### config.mk
export PLATFORM = ihp-sg13g2
export DESIGN_NAME = mmio_timer_resp_flat
export DESIGN_NICKNAME = d
export VERILOG_FILES = /design/src/rtl/mmio_timer_resp_if.sv /design/src/rtl/mmio_timer_resp.sv /design/src/flat_wrapper.sv
export SDC_FILE = /design/constraint.sdc
export NUM_CORES = 1
export LEC_CHECK = 0
export BUFFER_PORTS_ARGS = -buffer_cell sg13g2_buf_2
export CORE_MARGIN = 24
export CORE_UTILIZATION = 25
export CTS_CLUSTER_DIAMETER = 50
export DETAILED_ROUTE_END_ITERATION = 12
export HOLD_SLACK_MARGIN = 0.15
export PLACE_DENSITY = 0.4
export SYNTH_ARGS = -nofsm -noshare
export SYNTH_HDL_FRONTEND = slang
export SYNTH_SLANG_ARGS = --single-unit
export TNS_END_PERCENT = 50
### constraint.sdc
create_clock -name clk -period 3.55 [get_ports clk]
set_input_delay 0.5325 -clock clk [delete_from_list [all_inputs] [get_ports clk]]
set_output_delay 0.5325 -clock clk [all_outputs]
set_load 0.02 [all_outputs]
### src/rtl/mmio_timer_resp_if.sv
// Data-memory port bundle between the CPU MEM stage (master) and a memory-mapped responder (slave).
interface mmio_timer_resp_if;
    logic        ce;
    logic        we;
    logic        memRr;
    logic [31:0] addr;
    logic [31:0] wtData;
    logic [3:0]  w_mask;
    logic [3:0]  r_mask;
    logic [31:0] rdData;
    logic        hit;

    modport master (output ce, we, memRr, addr, wtData, w_mask, r_mask, input rdData, hit);
    modport slave  (input ce, we, memRr, addr, wtData, w_mask, r_mask, output rdData, hit);
endinterface

### src/rtl/mmio_timer_resp.sv
// Memory-mapped prescaled timer with compare/match interrupt on the data-memory port.
// Optional input-capture unit enabled by defining TIMER_CAPTURE_EN.
module mmio_timer_resp #(
    parameter logic [31:0] BASE_ADDR  = 32'h0000_1000,
    parameter int unsigned PRESCALE_W = 16
) (
    input  logic             clk,
    input  logic             rst,
    mmio_timer_resp_if.slave bus,
`ifdef TIMER_CAPTURE_EN
    input  logic             cap_in,
`endif
    output logic             irq
);
    localparam logic [2:0] OFF_CTRL     = 3'd0;
    localparam logic [2:0] OFF_PRESCALE = 3'd1;
    localparam logic [2:0] OFF_COUNT    = 3'd2;
    localparam logic [2:0] OFF_COMPARE  = 3'd3;
    localparam logic [2:0] OFF_STATUS   = 3'd4;
    localparam logic [2:0] OFF_CAPTURE  = 3'd5;

    function automatic logic [31:0] mergeBytes(input logic [31:0] oldVal, input logic [31:0] newVal,
                                               input logic [3:0] mask);
        logic [31:0] res;
        for (int i = 0; i < 4; i++) begin
            res[8*i +: 8] = mask[i] ? newVal[8*i +: 8] : oldVal[8*i +: 8];
        end
        return res;
    endfunction

    function automatic logic [31:0] keepLanes(input logic [31:0] val, input logic [3:0] mask);
        logic [31:0] res;
        for (int i = 0; i < 4; i++) begin
            res[8*i +: 8] = mask[i] ? val[8*i +: 8] : 8'h00;
        end
        return res;
    endfunction

    logic [2:0]            ctrl_r;
    logic [PRESCALE_W-1:0] prescale_r;
    logic [PRESCALE_W-1:0] pcnt_r;
    logic [31:0]           count_r;
    logic [31:0]           compare_r;
    logic                  match_r;
    logic                  irq_r;
    logic                  capFlag_s;
    logic [31:0]           capture_s;

    logic                  hit_s;
    logic [2:0]            offset_s;
    logic                  wrAny_s;
    logic                  tick_s;
    logic                  matchSet_s;
    logic [2:0]            ctrlNext_s;
    logic [PRESCALE_W-1:0] prescaleNext_s;
    logic [PRESCALE_W-1:0] pcntNext_s;
    logic [31:0]           countNext_s;
    logic [31:0]           compareNext_s;
    logic                  matchNext_s;
    logic [31:0]           regVal_s;

    assign hit_s    = bus.ce && (bus.addr[31:5] == BASE_ADDR[31:5]);
    assign offset_s = bus.addr[4:2];
    assign wrAny_s  = hit_s && bus.we && (bus.w_mask != 4'b0000);
    assign tick_s   = ctrl_r[0] && (pcnt_r == prescale_r);
    assign bus.hit  = hit_s;
    assign irq      = irq_r;

    // Next-state for control, prescaler, counter, compare and match flag.
    always_comb begin
        ctrlNext_s     = ctrl_r;
        prescaleNext_s = prescale_r;
        pcntNext_s     = pcnt_r;
        countNext_s    = count_r;
        compareNext_s  = compare_r;
        matchSet_s     = tick_s && (count_r == compare_r);

        if (wrAny_s && (offset_s == OFF_CTRL) && bus.w_mask[0]) begin
            ctrlNext_s = bus.wtData[2:0];
        end else begin
            ctrlNext_s = ctrl_r;
        end

        if (wrAny_s && (offset_s == OFF_PRESCALE)) begin
            for (int b = 0; b < PRESCALE_W; b++) begin
                prescaleNext_s[b] = bus.w_mask[b/8] ? bus.wtData[b] : prescale_r[b];
            end
        end else begin
            prescaleNext_s = prescale_r;
        end

        // A prescale rewrite or EN dropping restarts the divider phase.
        if (!ctrl_r[0] || !ctrlNext_s[0] || (wrAny_s && (offset_s == OFF_PRESCALE))) begin
            pcntNext_s = {PRESCALE_W{1'b0}};
        end else if (tick_s) begin
            pcntNext_s = {PRESCALE_W{1'b0}};
        end else begin
            pcntNext_s = pcnt_r + PRESCALE_W'(1);
        end

        if (wrAny_s && (offset_s == OFF_COUNT)) begin
            countNext_s = mergeBytes(count_r, bus.wtData, bus.w_mask);
        end else if (matchSet_s) begin
            countNext_s = ctrl_r[1] ? 32'h0000_0000 : count_r;
        end else if (tick_s) begin
            countNext_s = count_r + 32'd1;
        end else begin
            countNext_s = count_r;
        end

        if (wrAny_s && (offset_s == OFF_COMPARE)) begin
            compareNext_s = mergeBytes(compare_r, bus.wtData, bus.w_mask);
        end else begin
            compareNext_s = compare_r;
        end

        matchNext_s = matchSet_s ||
                      (match_r && !(wrAny_s && (offset_s == OFF_STATUS) && bus.w_mask[0] && bus.wtData[0]));
    end

    // Register-file read mux with per-lane masking; reads have no side effects.
    always_comb begin
        regVal_s = 32'h0000_0000;
        case (offset_s)
            OFF_CTRL:     regVal_s = {29'h0, ctrl_r};
            OFF_PRESCALE: regVal_s = 32'(prescale_r);
            OFF_COUNT:    regVal_s = count_r;
            OFF_COMPARE:  regVal_s = compare_r;
            OFF_STATUS:   regVal_s = {30'h0, capFlag_s, match_r};
            OFF_CAPTURE:  regVal_s = capture_s;
            default:      regVal_s = 32'h0000_0000;
        endcase
        if (hit_s && bus.memRr) begin
            bus.rdData = keepLanes(regVal_s, bus.r_mask);
        end else begin
            bus.rdData = 32'h0000_0000;
        end
    end

    // Timer state registers.
    always_ff @(posedge clk) begin
        if (rst) begin
            ctrl_r     <= 3'b000;
            prescale_r <= {PRESCALE_W{1'b0}};
            pcnt_r     <= {PRESCALE_W{1'b0}};
            count_r    <= 32'h0000_0000;
            compare_r  <= 32'hFFFF_FFFF;
            match_r    <= 1'b0;
            irq_r      <= 1'b0;
        end else begin
            ctrl_r     <= ctrlNext_s;
            prescale_r <= prescaleNext_s;
            pcnt_r     <= pcntNext_s;
            count_r    <= countNext_s;
            compare_r  <= compareNext_s;
            match_r    <= matchNext_s;
            irq_r      <= match_r && ctrl_r[2];
        end
    end

`ifdef TIMER_CAPTURE_EN
    logic        capSync1_r;
    logic        capSync2_r;
    logic        capPrev_r;
    logic        capFlag_r;
    logic [31:0] capture_r;
    logic        capEdge_s;

    assign capEdge_s = capSync2_r && !capPrev_r;
    assign capFlag_s = capFlag_r;
    assign capture_s = capture_r;

    // Synchronise cap_in, detect its rising edge and snapshot the counter.
    always_ff @(posedge clk) begin
        if (rst) begin
            capSync1_r <= 1'b0;
            capSync2_r <= 1'b0;
            capPrev_r  <= 1'b0;
            capFlag_r  <= 1'b0;
            capture_r  <= 32'h0000_0000;
        end else begin
            capSync1_r <= cap_in;
            capSync2_r <= capSync1_r;
            capPrev_r  <= capSync2_r;
            capFlag_r  <= capEdge_s ||
                          (capFlag_r && !(wrAny_s && (offset_s == OFF_STATUS) && bus.w_mask[0] && bus.wtData[1]));
            capture_r  <= capEdge_s ? count_r : capture_r;
        end
    end
`else
    assign capFlag_s = 1'b0;
    assign capture_s = 32'h0000_0000;
`endif
endmodule

### src/flat_wrapper.sv
// flat-port wrapper written by rule: the top's interface ports become plain ports
module mmio_timer_resp_flat 
#(
    parameter logic [31:0] BASE_ADDR  = 32'h0000_1000,
    parameter int unsigned PRESCALE_W = 16
)
  (clk, rst, irq, bus_ce, bus_we, bus_memRr, bus_addr, bus_wtData, bus_w_mask, bus_r_mask, bus_rdData, bus_hit);
  mmio_timer_resp_if bus_i ();
  input  logic clk;
  input  logic rst;
  output logic irq;
  input wire logic [$bits(bus_i.ce)-1:0] bus_ce;
  input wire logic [$bits(bus_i.we)-1:0] bus_we;
  input wire logic [$bits(bus_i.memRr)-1:0] bus_memRr;
  input wire logic [$bits(bus_i.addr)-1:0] bus_addr;
  input wire logic [$bits(bus_i.wtData)-1:0] bus_wtData;
  input wire logic [$bits(bus_i.w_mask)-1:0] bus_w_mask;
  input wire logic [$bits(bus_i.r_mask)-1:0] bus_r_mask;
  output wire logic [$bits(bus_i.rdData)-1:0] bus_rdData;
  output wire logic [$bits(bus_i.hit)-1:0] bus_hit;
  assign bus_i.ce = bus_ce;
  assign bus_i.we = bus_we;
  assign bus_i.memRr = bus_memRr;
  assign bus_i.addr = bus_addr;
  assign bus_i.wtData = bus_wtData;
  assign bus_i.w_mask = bus_w_mask;
  assign bus_i.r_mask = bus_r_mask;
  assign bus_rdData = bus_i.rdData;
  assign bus_hit = bus_i.hit;
  mmio_timer_resp #(.BASE_ADDR(BASE_ADDR), .PRESCALE_W(PRESCALE_W)) u_core (.clk(clk), .rst(rst), .bus(bus_i), .irq(irq));
endmodule
Yosys cells after proc, flatten, opt, wreduce, memory -nomap -nowiden
Index checks and enable logic that the tools add are counted.
W data, S select, Z words.
- muxes and demuxes: 15
- equal/unequal tests: 12
- reductions and logical operators: 36
- add/sub/neg operators: 2
- operator list (cell ; number):
    $mux W32 ; 5
    $pmux W32 S5 ; 1
    $mux W8 ; 8
    $add A32 B1 Y32 const B ; 1
    $eq A32 B32 Y1 ; 1
    $eq A27 B8 Y1 const B ; 1
    $add A16 B1 Y16 const B ; 1
    $eq A16 B16 Y1 ; 1
    $logic_and A1 B1 Y1 ; 16
    $reduce_and A2 Y1 ; 6
    $reduce_and A3 Y1 ; 4
    $ne A2 B2 Y1 const B ; 4
    $eq A3 B2 Y1 const B ; 2
    $reduce_bool A4 Y1 ; 1
    $eq A3 B1 Y1 const B ; 1
    $eq A3 B3 Y1 const B ; 1
    $logic_not A1 Y1 ; 3
    $logic_not A3 Y1 ; 1
    $logic_or A1 B1 Y1 ; 3
    $ne A3 B2 Y1 const B ; 1
    $reduce_bool A3 Y1 ; 1
    $reduce_or A3 Y1 ; 1
    $mux W1 ; 1
- output and inout bits: 34
- register bits after elaboration: 101
- logic and storage cells: 80

Logic depth before layout (Yosys ltp)
Gate-level depths: netlist of the first run.
- depth in word-level cells: 11
- gate-level depth with buffers: 12
- depth with buffers taken out: 7

Worst setup path after synthesis of the first run
OpenSTA, ideal clock, no wires.
- path type: input -> output
- start: input bus_addr[6]
- end: output bus_rdData[10]
- arrival time: 1.729 ns
- cell stages on the path: 8
- setup slack: 1.289 ns
- path through: nor4_1 -> nand4_1 -> nor3_2 -> and2_1 -> buf_1 -> and2_1 -> nand2_1 -> nor2_1
- longest elaborated chain between the ends: 4
- RTL lines (item ; line ; source):
    from (decl) ; flat_wrapper.sv:15 ; input wire logic [$bits(bus_i.addr)-1:0] bus_addr;
    $eq A27 B8 Y1 ; mmio_timer_resp.sv:62 ; assign hit_s = bus.ce && (bus.addr[31:5] == BASE_ADDR[31:5]);
    $logic_and A1 B1 Y1 ; mmio_timer_resp.sv:62 ;
    net bus_hit ; flat_wrapper.sv:20 ; output wire logic [$bits(bus_i.hit)-1:0] bus_hit;
    $logic_and A1 B1 Y1 ; mmio_timer_resp.sv:133 ; if (hit_s && bus.memRr) begin
    $mux W32 ; mmio_timer_resp.sv:133 ;
    to (decl) ; flat_wrapper.sv:19 ; output wire logic [$bits(bus_i.rdData)-1:0] bus_rdData;
The timed path passes the listed nets, and every way through them passes these cells.

Worst setup path after layout of the first run
- start: input bus_addr[6]
- end: output bus_rdData[4]
- longest elaborated chain between the ends: 4
- RTL lines (item ; line):
    $eq A27 B8 Y1 ; mmio_timer_resp.sv:62
    $logic_and A1 B1 Y1 ; mmio_timer_resp.sv:62
    $logic_and A1 B1 Y1 ; mmio_timer_resp.sv:133
    $mux W32 ; mmio_timer_resp.sv:133
Every way passes these cells.

==> out/results.ini, run 1 <==
[pwr]
power_leakage_nw=2270
p_per_area_nw_per_um2=177.7
total_power_w=0.002642
peakVddDrop_v=0.004373

[clock_tree]
htreeDepth=4
cts-resized-gates=0
postCtsSetupBuffers=0
clock_sinks=101
clock_latency_ns=0.30
path_clk_slew_ns=0.03
holdBufCountCts=0
cts_buffers=17
clock-root-buffer=buf_8
cts_tree=done
cts_buffer_depth=2

[worst_setup_path]
cp_slowest_cell=nor3_2
path_buf_inv=2
slowest_delay_ns=0.25
crit_arrival_ns=2.19
worst_ep_required_time_ns=3.02
crit_path_end_kind=primary output
cp-start-kind=input pin
path_class=in2out
worstPathCellList=buf_2 -> nor4_1 -> nand4_1 -> nor3_2 -> and2_1 -> and2_1 -> nand2_1 -> nor2_1 -> buf_2
crit_family=simple AND/OR/NAND/NOR gates
critPathMaxFanout=7

[routing]
initialDrtViolationCount=273
drt-total-wl_mm=34.52
routedWlPerCell_um=33.22
drcViolationCount=0
viasPerCell=5.933
dr.pass1.iters=4
drtAntennaViolNets=0
via_count=6164

[final_layout]
fill_cells=3465
seq_area_um2=4948
syn_to_final_growth_pct=16.17
multi_input_area_um2=6822
final_area_um2=14870
diodes=0
utilization=0.2949
final_nets=1107
drive_gt1_frac=0.1290

[yosys]
yosys.area.top_type=dfrbpq_1
synth_commonest_cells=dfrbpq_1, mux2_1, o21ai_1, nor2_1, xor2_1
netlist_instances=833
synth_warnings=1
synth_ff_type=dfrbpq_1
ys_ff_latch=101
ys_seq_area_frac=0.3866
synth.most_common_cell=dfrbpq_1
synth_area_um2=12800
synth_area_leaders=dfrbpq_1, mux2_1, xor2_1
syn_avg_cell_area_um2=15.37
synth_cell_type_count=33
synth_top_area_share=0.3866

[worst_hold_path]
holdCritPathClass=reg2reg

[global_route]
grt_pass1_wl_mm=50.48
gr-total-overflow=0
grt_max_degree=17
grt_pass1_vias=6583
antenna_found_initial=0
grtUsageTotal=0.06046

[sta]
period_share=0.7657
setup_tns_ns=0
setup_viol=0
hold_viol=0
rsz0062_at_grt=false
slew_violations=0
timing.fmax_mhz=367.9
slew_headroom=0.7563
hold_ws_ns=0.3191
worstMarginPinSlew_ns=0.6110
drv_fanout=1
skew_ns=0.004266
min_period_ns=2.718

[floorplanning]
row_count=59
die_area_um2=75230
start_util=0.2539
die_h_um=274.3
io-pin-count=111
dieWidth_um=274.3
coreArea_um2=50420
tap_cells=0

[flow_run]
drv_cap=0

[status]
status=complete, but fails checks
violations=max-fanout violations

[placed_design]
dp_hpwl_mm=28.15
dpl_cell_area_um2=14060
routabilityCongestion=0.5019
numPortBuffers=108

-- layout by cell type, fill, tap and decap left out --
cell type and n:
a21oi_1 29, a21o_1 1, nand3_1 18, buf_1 58
and2_1 38, nand4_1 19, o21ai_1 63, nor4_1 38
xnor2_1 15, xor2_1 51, a221oi_1 5, mux4_1 3
buf_8 2, mux2_1 64, nand2b_1 13, inv_1 29
nor4_2 3, tiehi 101, nor2_1 61, nand3b_1 3
nor2b_1 29, nor3_2 1, buf_16 16, buf_2 112
a22oi_1 33, and3_1 9, nand2_1 36, or3_1 4
and4_1 5, dfrbpq_1 101, nor3_1 41, or4_1 4
or2_1 34
-- cell families after synthesis --
family | count (synthesis) | share of synthesized area
compound gates | 131 | 0.09984
simple gates | 356 | 0.2586
other cells | 1 | 0.0005670
mux | 67 | 0.09966
flops | 101 | 0.3866
xor+xnor | 66 | 0.07485
buf+inv | 111 | 0.07995
-- routing by layer --
| layer | vias to the layer above | routed length, um | part of all wire | GRT usage |
|---|---|---|---|---|
| Metal1 | 3276 | - | - | - |
| Metal2 | 2821 | 18080 | 0.52 | 0.1443 |
| Metal3 | 65 | 15660 | 0.45 | 0.1003 |
| Metal5 | - | 2 | 0.000058 | 0 |
| Metal4 | 2 | 785 | 0.023 | 0.001581 |
-- worst paths after layout --
path	startpoint	end	slack (ns)	cells past startpoint
worst min-delay path	u_core.ctrl_r[2]	u_core.irq	0.32	2
worst max-delay path	bus_addr[6]	bus_rdData[4]	0.83	9
worst min register to register	u_core.ctrl_r[2]	u_core.irq	0.32	2
worst max register to register	u_core.count_r[0]	u_core.count_r[17]	1.11	9
-- cell type report --
type                    instances  area share
clock buffers                  17     0.05039
clock inverters                11    0.004026
inverters                      18    0.006589
multi-input cells             620      0.4588
flip-flops and latches        101      0.3327
tie cells                     101     0.04929
repair buffers                171     0.09822
-- power by group --
group,internal (W),switching [W]
sequential,0.00149,0.0000000000000951
clock,0.000685,0.000373
combinational,0.0000375,0.0000571
-- registers in the layout, indices dropped and copies added (netlist names) --
register,flops
u_core.compare_r,32
u_core.count_r,32
u_core.ctrl_r,3
u_core.irq,1
u_core.match_r,1
u_core.pcnt_r,16
u_core.prescale_r,16
-- per-stage QoR --
stage	setup WS [ns]	instances
2_1_floorplan	1.289	933
3_3_place_gp	0.7866	1010
3_5_place_dp	0.7920	1011
4_1_cts	0.7850	1039
5_1_grt	0.6343	1039
6_report	0.8317	1039
-- tightest hold or removal path: stages (launching register included) --
cell	delay, ns
dfrbpq_1	0.19
nand2_1	0.06
nor2_1	0.04
No activity file was read; power rests on OpenSTA's default activity.
==> run 2: changes to the inputs <==
Settings changed: ABC_AREA set to 1, PLACE_DENSITY 0.4 to 0.42.
Clock period 3.55 ns to 2.45 ns, I/O delays scaled along.
==> run 2 against run 1 <==
The flow still finishes with violations (max-fanout violations). Synthesized cell count is 1.1% higher. Critical path depth grew 10. Global-route usage rose by 0.095 points. Clock-buffer cell count did not move. Sequential power up 44%. Utilization rose by 2.1 points. Largest power group unchanged.
==> out/results.ini, run 2 <==
[global_route]
gr-total-overflow=0  ; unchanged
grt_pass1_wl_mm=47.27  ; -6.4%
grt_pass1_vias=6646  ; +0.96%
grt_max_degree=17  ; unchanged
antenna_found_initial=0  ; unchanged
grtUsageTotal=0.06140  ; +0.0009472

[yosys]
synth_warnings=1  ; unchanged
synth_area_um2=11520  ; -10%
ys_ff_latch=101  ; unchanged
ys_seq_area_frac=0.4295  ; +0.04294
synth_commonest_cells=nand2_1, dfrbpq_1, inv_1, a21oi_1, nor2_1
syn_avg_cell_area_um2=13.68  ; -11%
netlist_instances=842  ; +1.1%
yosys.area.top_type=dfrbpq_1
synth.most_common_cell=nand2_1
synth_top_area_share=0.4295  ; +0.04294
synth_area_leaders=dfrbpq_1, nand2_1, a21oi_1
synth_cell_type_count=33  ; unchanged
synth_ff_type=dfrbpq_1

[worst_setup_path]
crit_path_start=u_core.count_r[1]
r2r-end=u_core.count_r[28]
crit_arrival_ns=2.52  ; +0.33 ns
path_class=reg2reg
cp-start-kind=flip-flop
crit_path_end_kind=flip-flop
r2r-start=u_core.count_r[1]
rr_worst_depth=19  ; +10
critPathMaxFanout=3  ; -4
rrSetupSlack_ns=0.10  ; -1.01 ns
worst_ep_required_time_ns=2.62  ; -0.40 ns

[final_layout]
syn_to_final_growth_pct=24.57
utilization=0.3160  ; +0.02106
reg.largest.list=u_core.compare_r (32), u_core.count_r (32)
drive_gt1_frac=0.1324  ; +0.003474
final_cell_mix=nand2_1, buf_2, inv_1
diodes=0  ; unchanged
final_area_um2=14350  ; -3.5%
layout.cells.non_filler=1125  ; +8.3%
final_nets=1193  ; +7.8%
final_common_cell=nand2_1

[floorplanning]
tap_cells=0  ; unchanged
row_count=56  ; -5.1%
dieWidth_um=262.7  ; -4.2%
coreArea_um2=45420  ; -9.9%
die_h_um=262.7  ; -4.2%
io-pin-count=111  ; unchanged
start_util=0.2537  ; about the same
die_area_um2=69000  ; -8.3%

[flow_run]
drv_cap=0  ; unchanged

[sta]
hold_viol=0  ; unchanged
min_period_ns=2.348
hold_ws_ns=0.2596  ; -0.05945 ns
slew_violations=0  ; unchanged
worstMarginPinSlew_ns=0.3981  ; -0.2129 ns
slew_headroom=0.8412  ; +0.08491
setup_viol=0  ; unchanged
drv_fanout=1  ; unchanged
skew_ns=0.01359  ; +0.009319 ns
period_share=0.9583
rsz0062_at_grt=true
timing.fmax_mhz=425.9

[clock_tree]
clock-root-buffer=buf_8
cts_buffers=17  ; unchanged
cts_tree=done
clock_sinks=101  ; unchanged
htreeDepth=4  ; unchanged
holdBufCountCts=0  ; unchanged
cts_buffer_depth=2  ; unchanged
path_clk_slew_ns=0.03  ; about the same
clock_latency_ns=0.31  ; about the same

[pwr]
peakVddDrop_v=0.004545  ; +3.9%
total_power_w=0.003822  ; +45%
p_per_area_nw_per_um2=266.3  ; +50%
power_leakage_nw=1979  ; -13%

[routing]
routedWlPerCell_um=28.19  ; -15%
via_count=6276  ; +1.8%
drcViolationCount=0  ; unchanged
viasPerCell=5.579  ; -6.0%
initialDrtViolationCount=270  ; -1.1%
drtAntennaViolNets=0  ; unchanged
drt-total-wl_mm=31.72  ; -8.1%
dr.pass1.iters=4  ; unchanged

[worst_hold_path]
min-delay-start=bus_wtData[8]
holdPathStages=3  ; +1
holdPathEnd=u_core.prescale_r[8]
holdCritPathClass=in2reg

[status]
status=complete, but fails checks
violations=max-fanout violations

[placed_design]
dp_cells=1088  ; +7.6%
dp_hpwl_mm=26.52  ; -5.8%
dpl_cell_area_um2=13460  ; -4.3%
routabilityCongestion=0.5710  ; +14%
numPortBuffers=108  ; unchanged

[run 2: cell types whose count changed after synthesis, sizes merged, moves of 31 or more]
cell and delta:
nand3 +44, or2 -31, xor2 -46, buf -53, and2 -34, inv +79
mux2 -64, a21oi +50, nand2 +93
[run 2: what timing repair did]
action                     in CTS  in global routing
setup buffers                   0                  9
gates resized for setup         0                  6
setup endpoints to repair       0                 29
[run 2: worst max-delay path: stages (launching register included)]
cell and delay, ns:
dfrbpq_2 0.19, nand2_2 0.07, nor3_2 0.09, nand4_1 0.11, buf_2 0.13, nor3_2 0.09, nand4_1 0.15, nor3_2 0.14
nand4_1 0.11, buf_2 0.11, nor3_2 0.09, nand4_1 0.16, nor3_2 0.17, nand3_1 0.15, buf_2 0.12, nor2_2 0.07
nand2_1 0.08, nand2_1 0.04, nand3_1 0.08, a21oi_1 0.07
[run 2: worst max-delay path by stage]
stage / end / slack [ns] / cells past startpoint
after detailed placement: bus_rdData[29] / 0.06 / 12
after CTS: u_core.count_r[28] / 0.03 / 18
final: u_core.count_r[28] / 0.10 / 19
after global placement: u_core.count_r[29] / 0.07 / 18
after floorplan: u_core.count_r[31] / -0.02 / 17
after global routing: u_core.count_r[28] / -0.19 / 19
[run 2: area by class of cell]
cell class                 instances  area, um2
multi-input combinational        602       5681
tie                              101      733.0
clock inverter                    11      59.88
clock buffer                      17      749.3
inverter                          97      529.8
timing repair buffer             196       1649
fill                            3160      31070
sequential                       101       4950
[run 2: kinds of logic (layout without fill, tap and decap cells)]
logic type	count (synthesis)	in the layout	synth area share
DFF	101	101	0.4295
and+or+nand+nor	362	362	0.2687
buffers and inverters	138	321	0.07749
xor gates and xnor gates	42	42	0.05292
AOI/OAI and AO/OA	198	198	0.1707
other	1	101	0.0006300
[run 2: power by group]
group	internal (W)	switching, W	total (W)
clock	0.000992	0.000538	0.00153
combinational	0.0000476	0.0000880	0.000136
sequential	0.00215	0.000000000000388	0.00215
[run 2: routing by layer]
metal	wire length [um]	GRT usage	vias to the layer above
Metal5	3	0	-
Metal4	646	0.0008141	2
Metal3	16060	0.1120	82
Metal2	15010	0.1346	2775
Metal1	-	-	3417
[run 2: through the flow]
step                setup TNS, ns  worst slack (ns)
floorplan                -0.01743          -0.01743
global placement                0           0.07419
detailed placement              0           0.05852
CTS                             0           0.02740
global route              -0.9611           -0.1894
finish                          0            0.1022
==> run 3: changes to the inputs <==
Settings changed: CORE_MARGIN 24 to 20, CORE_UTILIZATION 25 to 52, PLACE_DENSITY 0.42 to 0.78.
==> run 3 against run 2 <==
The flow finishes with violations (max-fanout violations, negative setup slack). Via count rose by 3.2%. Sequential share of layout area barely moved. Sequential power barely moved. Clock skew fell by 0.0023 ns. Final cell count fell by 0.36%. Die area fell by 48%. Non-clock buffer count fell by 4. Worst setup slack got worse by 0.14 ns. Clock power fell by 3%. Largest power group unchanged. Highest routed layer is now Metal4.
==> out/results.ini, run 3 (same netlist as run 2, synthesis figures left out) <==
[placed_design]
routabilityCongestion=0.5981  ; +4.7%
dp_hpwl_mm=22.23  ; -16%
numPortBuffers=108  ; unchanged
place_ws_ns=0.1044  ; +0.04590 ns

[floorplanning]
coreArea_um2=21300  ; -53%
row_count=38  ; -32%
io-pin-count=111  ; unchanged
dieWidth_um=188.9  ; -28%
start_util=0.5408  ; +0.2871
die_h_um=188.9  ; -28%
die_area_um2=35660  ; -48%
tap_cells=0  ; unchanged

[worst_setup_path]
critPathMaxFanout=4  ; +1
cpMostUsedCell=nor3_2
crit_path_end_kind=flip-flop
crit_path_start=u_core.count_r[1]
cp-start-kind=flip-flop
r2r-start=u_core.count_r[1]
crit_family=simple AND/OR/NAND/NOR gates
path_class=reg2reg
crit_cells=19  ; unchanged
r2r-end=u_core.count_r[31]
slowest_delay_ns=0.19  ; about the same
cp_slowest_cell=dfrbpq_1
worst_ep_required_time_ns=2.62  ; about the same
worstPathCellList=nand2_2 -> nor3_2 -> nand4_1 -> buf_2 -> nor3_2 -> nand4_1 -> nor3_2 -> nand4_1 -> buf_2 -> nor3_2 -> nand4_1 -> nor3_2 -> nand3_1 -> buf_1 -> nor3_2 -> nand2_2 -> nand2_2 -> nand3_1 -> a21oi_2
rrSetupSlack_ns=-0.04  ; -0.14 ns
rr_worst_depth=19  ; unchanged
crit_arrival_ns=2.66  ; +0.14 ns
path_buf_inv=3  ; unchanged
worstSetupEndpoint=u_core.count_r[31]

[pwr]
p_clk_frac=0.395  ; -0.006
pwr-share-seq=0.570  ; +0.006
peakVddDrop_v=0.01227  ; +170%
net-switching-power_w=0.0005876  ; -6.2%
p_per_area_nw_per_um2=263.4  ; -1.1%
p_comb_frac=0.035  ; about the same
power_leakage_nw=509.7  ; -74%
swShare=0.1554  ; -0.008454
p_int_w=0.003194  ; about the same

[clock_tree]
clock_latency_ns=0.30  ; about the same
holdBufCountCts=0  ; unchanged
clock_sinks=101  ; unchanged
clock-root-buffer=buf_8
htreeDepth=4  ; unchanged
cts_buffers=17  ; unchanged
path_clk_slew_ns=0.03  ; about the same
cts_tree=done
cts_buffer_depth=2  ; unchanged

[global_route]
grt_pass1_wl_mm=42.28  ; -11%
gr-total-overflow=0  ; unchanged
grtUsageTotal=0.1024  ; +0.04102
grt_pass1_vias=6437  ; -3.1%
grt_max_degree=17  ; unchanged
antenna_found_initial=0  ; unchanged

[sta]
rsz0062_at_grt=true
setup_viol=3  ; +3
period_share=1.015  ; +0.05619
setup_ws_ns=-0.03553  ; -0.1377 ns
slew_violations=0  ; unchanged
hold_viol=0  ; unchanged
hold_ws_ns=0.2540  ; -0.005588 ns
worstMarginPinSlew_ns=0.3437  ; -0.05441 ns
slew_headroom=0.8629  ; +0.02170
min_period_ns=2.486  ; +0.1377 ns
skew_ns=0.01127  ; -0.002318 ns
timing.fmax_mhz=402.3  ; -5.5%
drv_fanout=1  ; unchanged

[final_layout]
syn_to_final_growth_pct=24.60  ; about the same
final_nets=1189  ; -0.34%
reg.largest.list=u_core.compare_r (32), u_core.count_r (32)
diodes=0  ; unchanged
final_cell_mix=nand2_1, buf_2, inv_1
fill_cells=1106  ; -65%
drive_gt1_frac=0.1374  ; +0.004933
final_common_cell=nand2_1

[routing]
drt-total-wl_mm=27.60  ; -13%
via_count=6478  ; +3.2%
drcViolationCount=0  ; unchanged
drtAntennaViolNets=0  ; unchanged
dr.pass1.iters=5  ; +1
initialDrtViolationCount=341  ; +26%
routedWlPerCell_um=24.62  ; -13%
viasPerCell=5.779  ; +3.6%

[status]
violations=max-fanout violations, negative setup slack
status=complete, but fails checks

[worst_hold_path]
holdCritPathClass=in2reg

[flow_run]
drv_cap=0  ; unchanged

[run 3: cell types whose count changed in the layout (fill, tap and decap cells not counted), sizes merged]
| cell | previous run | this run |
|---|---|---|
| buf | 213 | 209 |
[run 3: per-stage QoR]
stage | total power (W) | cell area (um2) | setup TNS (ns) | util | cells
detailed placement | 0.002301 | 13460 | 0 | 0.6316 | 1084
CTS | 0.003791 | 14260 | 0 | 0.6696 | 1112
floorplan | 0.002228 | 12250 | -0.01743 | - | 942
global placement | 0.002301 | 13460 | 0 | 0.6316 | 1084
finish | 0.003782 | 14360 | -0.05510 | 0.6738 | 1121
global route | 0.003867 | 14360 | -1.609 | 0.6738 | 1121
[run 3: worst min-delay path by stage]
stage | depth (start not counted) | endpoint | startpoint
final | 3 | u_core.prescale_r[11] | bus_wtData[11]
after global routing | 3 | u_core.prescale_r[11] | bus_wtData[11]
after CTS | 3 | u_core.prescale_r[11] | bus_wtData[11]
after detailed placement | 1 | u_core.pcnt_r[0] | u_core.pcnt_r[0]
after global placement | 1 | u_core.pcnt_r[0] | u_core.pcnt_r[0]
after floorplan | 1 | u_core.pcnt_r[0] | u_core.pcnt_r[0]
[run 3: layout make-up]
cell class | count | area [um2] | share of cell area
multi-input cells | 602 | 5688 | 0.3962
repair buffers | 192 | 1642 | 0.1144
clock inverters | 11 | 59.88 | 0.004171
inverters | 97 | 531.6 | 0.03703
clock buffers | 17 | 749.3 | 0.05220
tie cells | 101 | 733.0 | 0.05106
flip-flops and latches | 101 | 4952 | 0.3449
[run 3: power by group through the flow]
stage	sequential (W)	combinational [W]	clock, W
2_1_floorplan	0.00217	0.0000536	0
3_3_place_gp	0.00217	0.000126	0
5_1_grt	0.00215	0.000145	0.00157
4_1_cts	0.00215	0.000127	0.00151
3_5_place_dp	0.00217	0.000127	0
6_report	0.00216	0.000133	0.00149
[run 3: timing repair]
action	4_1_cts	5_1_grt
gates resized for setup	0	10
endpoints found under the setup margin	0	8
hold endpoints to repair	0	0
setup buffers	0	9
[run 3: worst register-to-register path, stage delays in order, from the launching register on]
cell and delay (ns):
dfrbpq_1 0.19, nand2_2 0.07, nor3_2 0.09, nand4_1 0.14, buf_2 0.13, nor3_2 0.11, nand4_1 0.17, nor3_2 0.14
nand4_1 0.10, buf_2 0.12, nor3_2 0.08, nand4_1 0.18, nor3_2 0.17, nand3_1 0.14, buf_1 0.10, nor3_2 0.14
nand2_2 0.07, nand2_2 0.03, nand3_1 0.10, a21oi_2 0.07
[run 3: routing by layer]
| layer | share of wire | up-vias | GRT usage | wire length, um |
|---|---|---|---|---|
| Metal1 | - | 3396 | - | - |
| Metal2 | 0.49 | 2901 | 0.2412 | 13630 |
| Metal3 | 0.47 | 181 | 0.1740 | 13050 |
| Metal4 | 0.033 | 0 | 0.001865 | 924 |
| Metal5 | 0 | - | 0 | 0 |
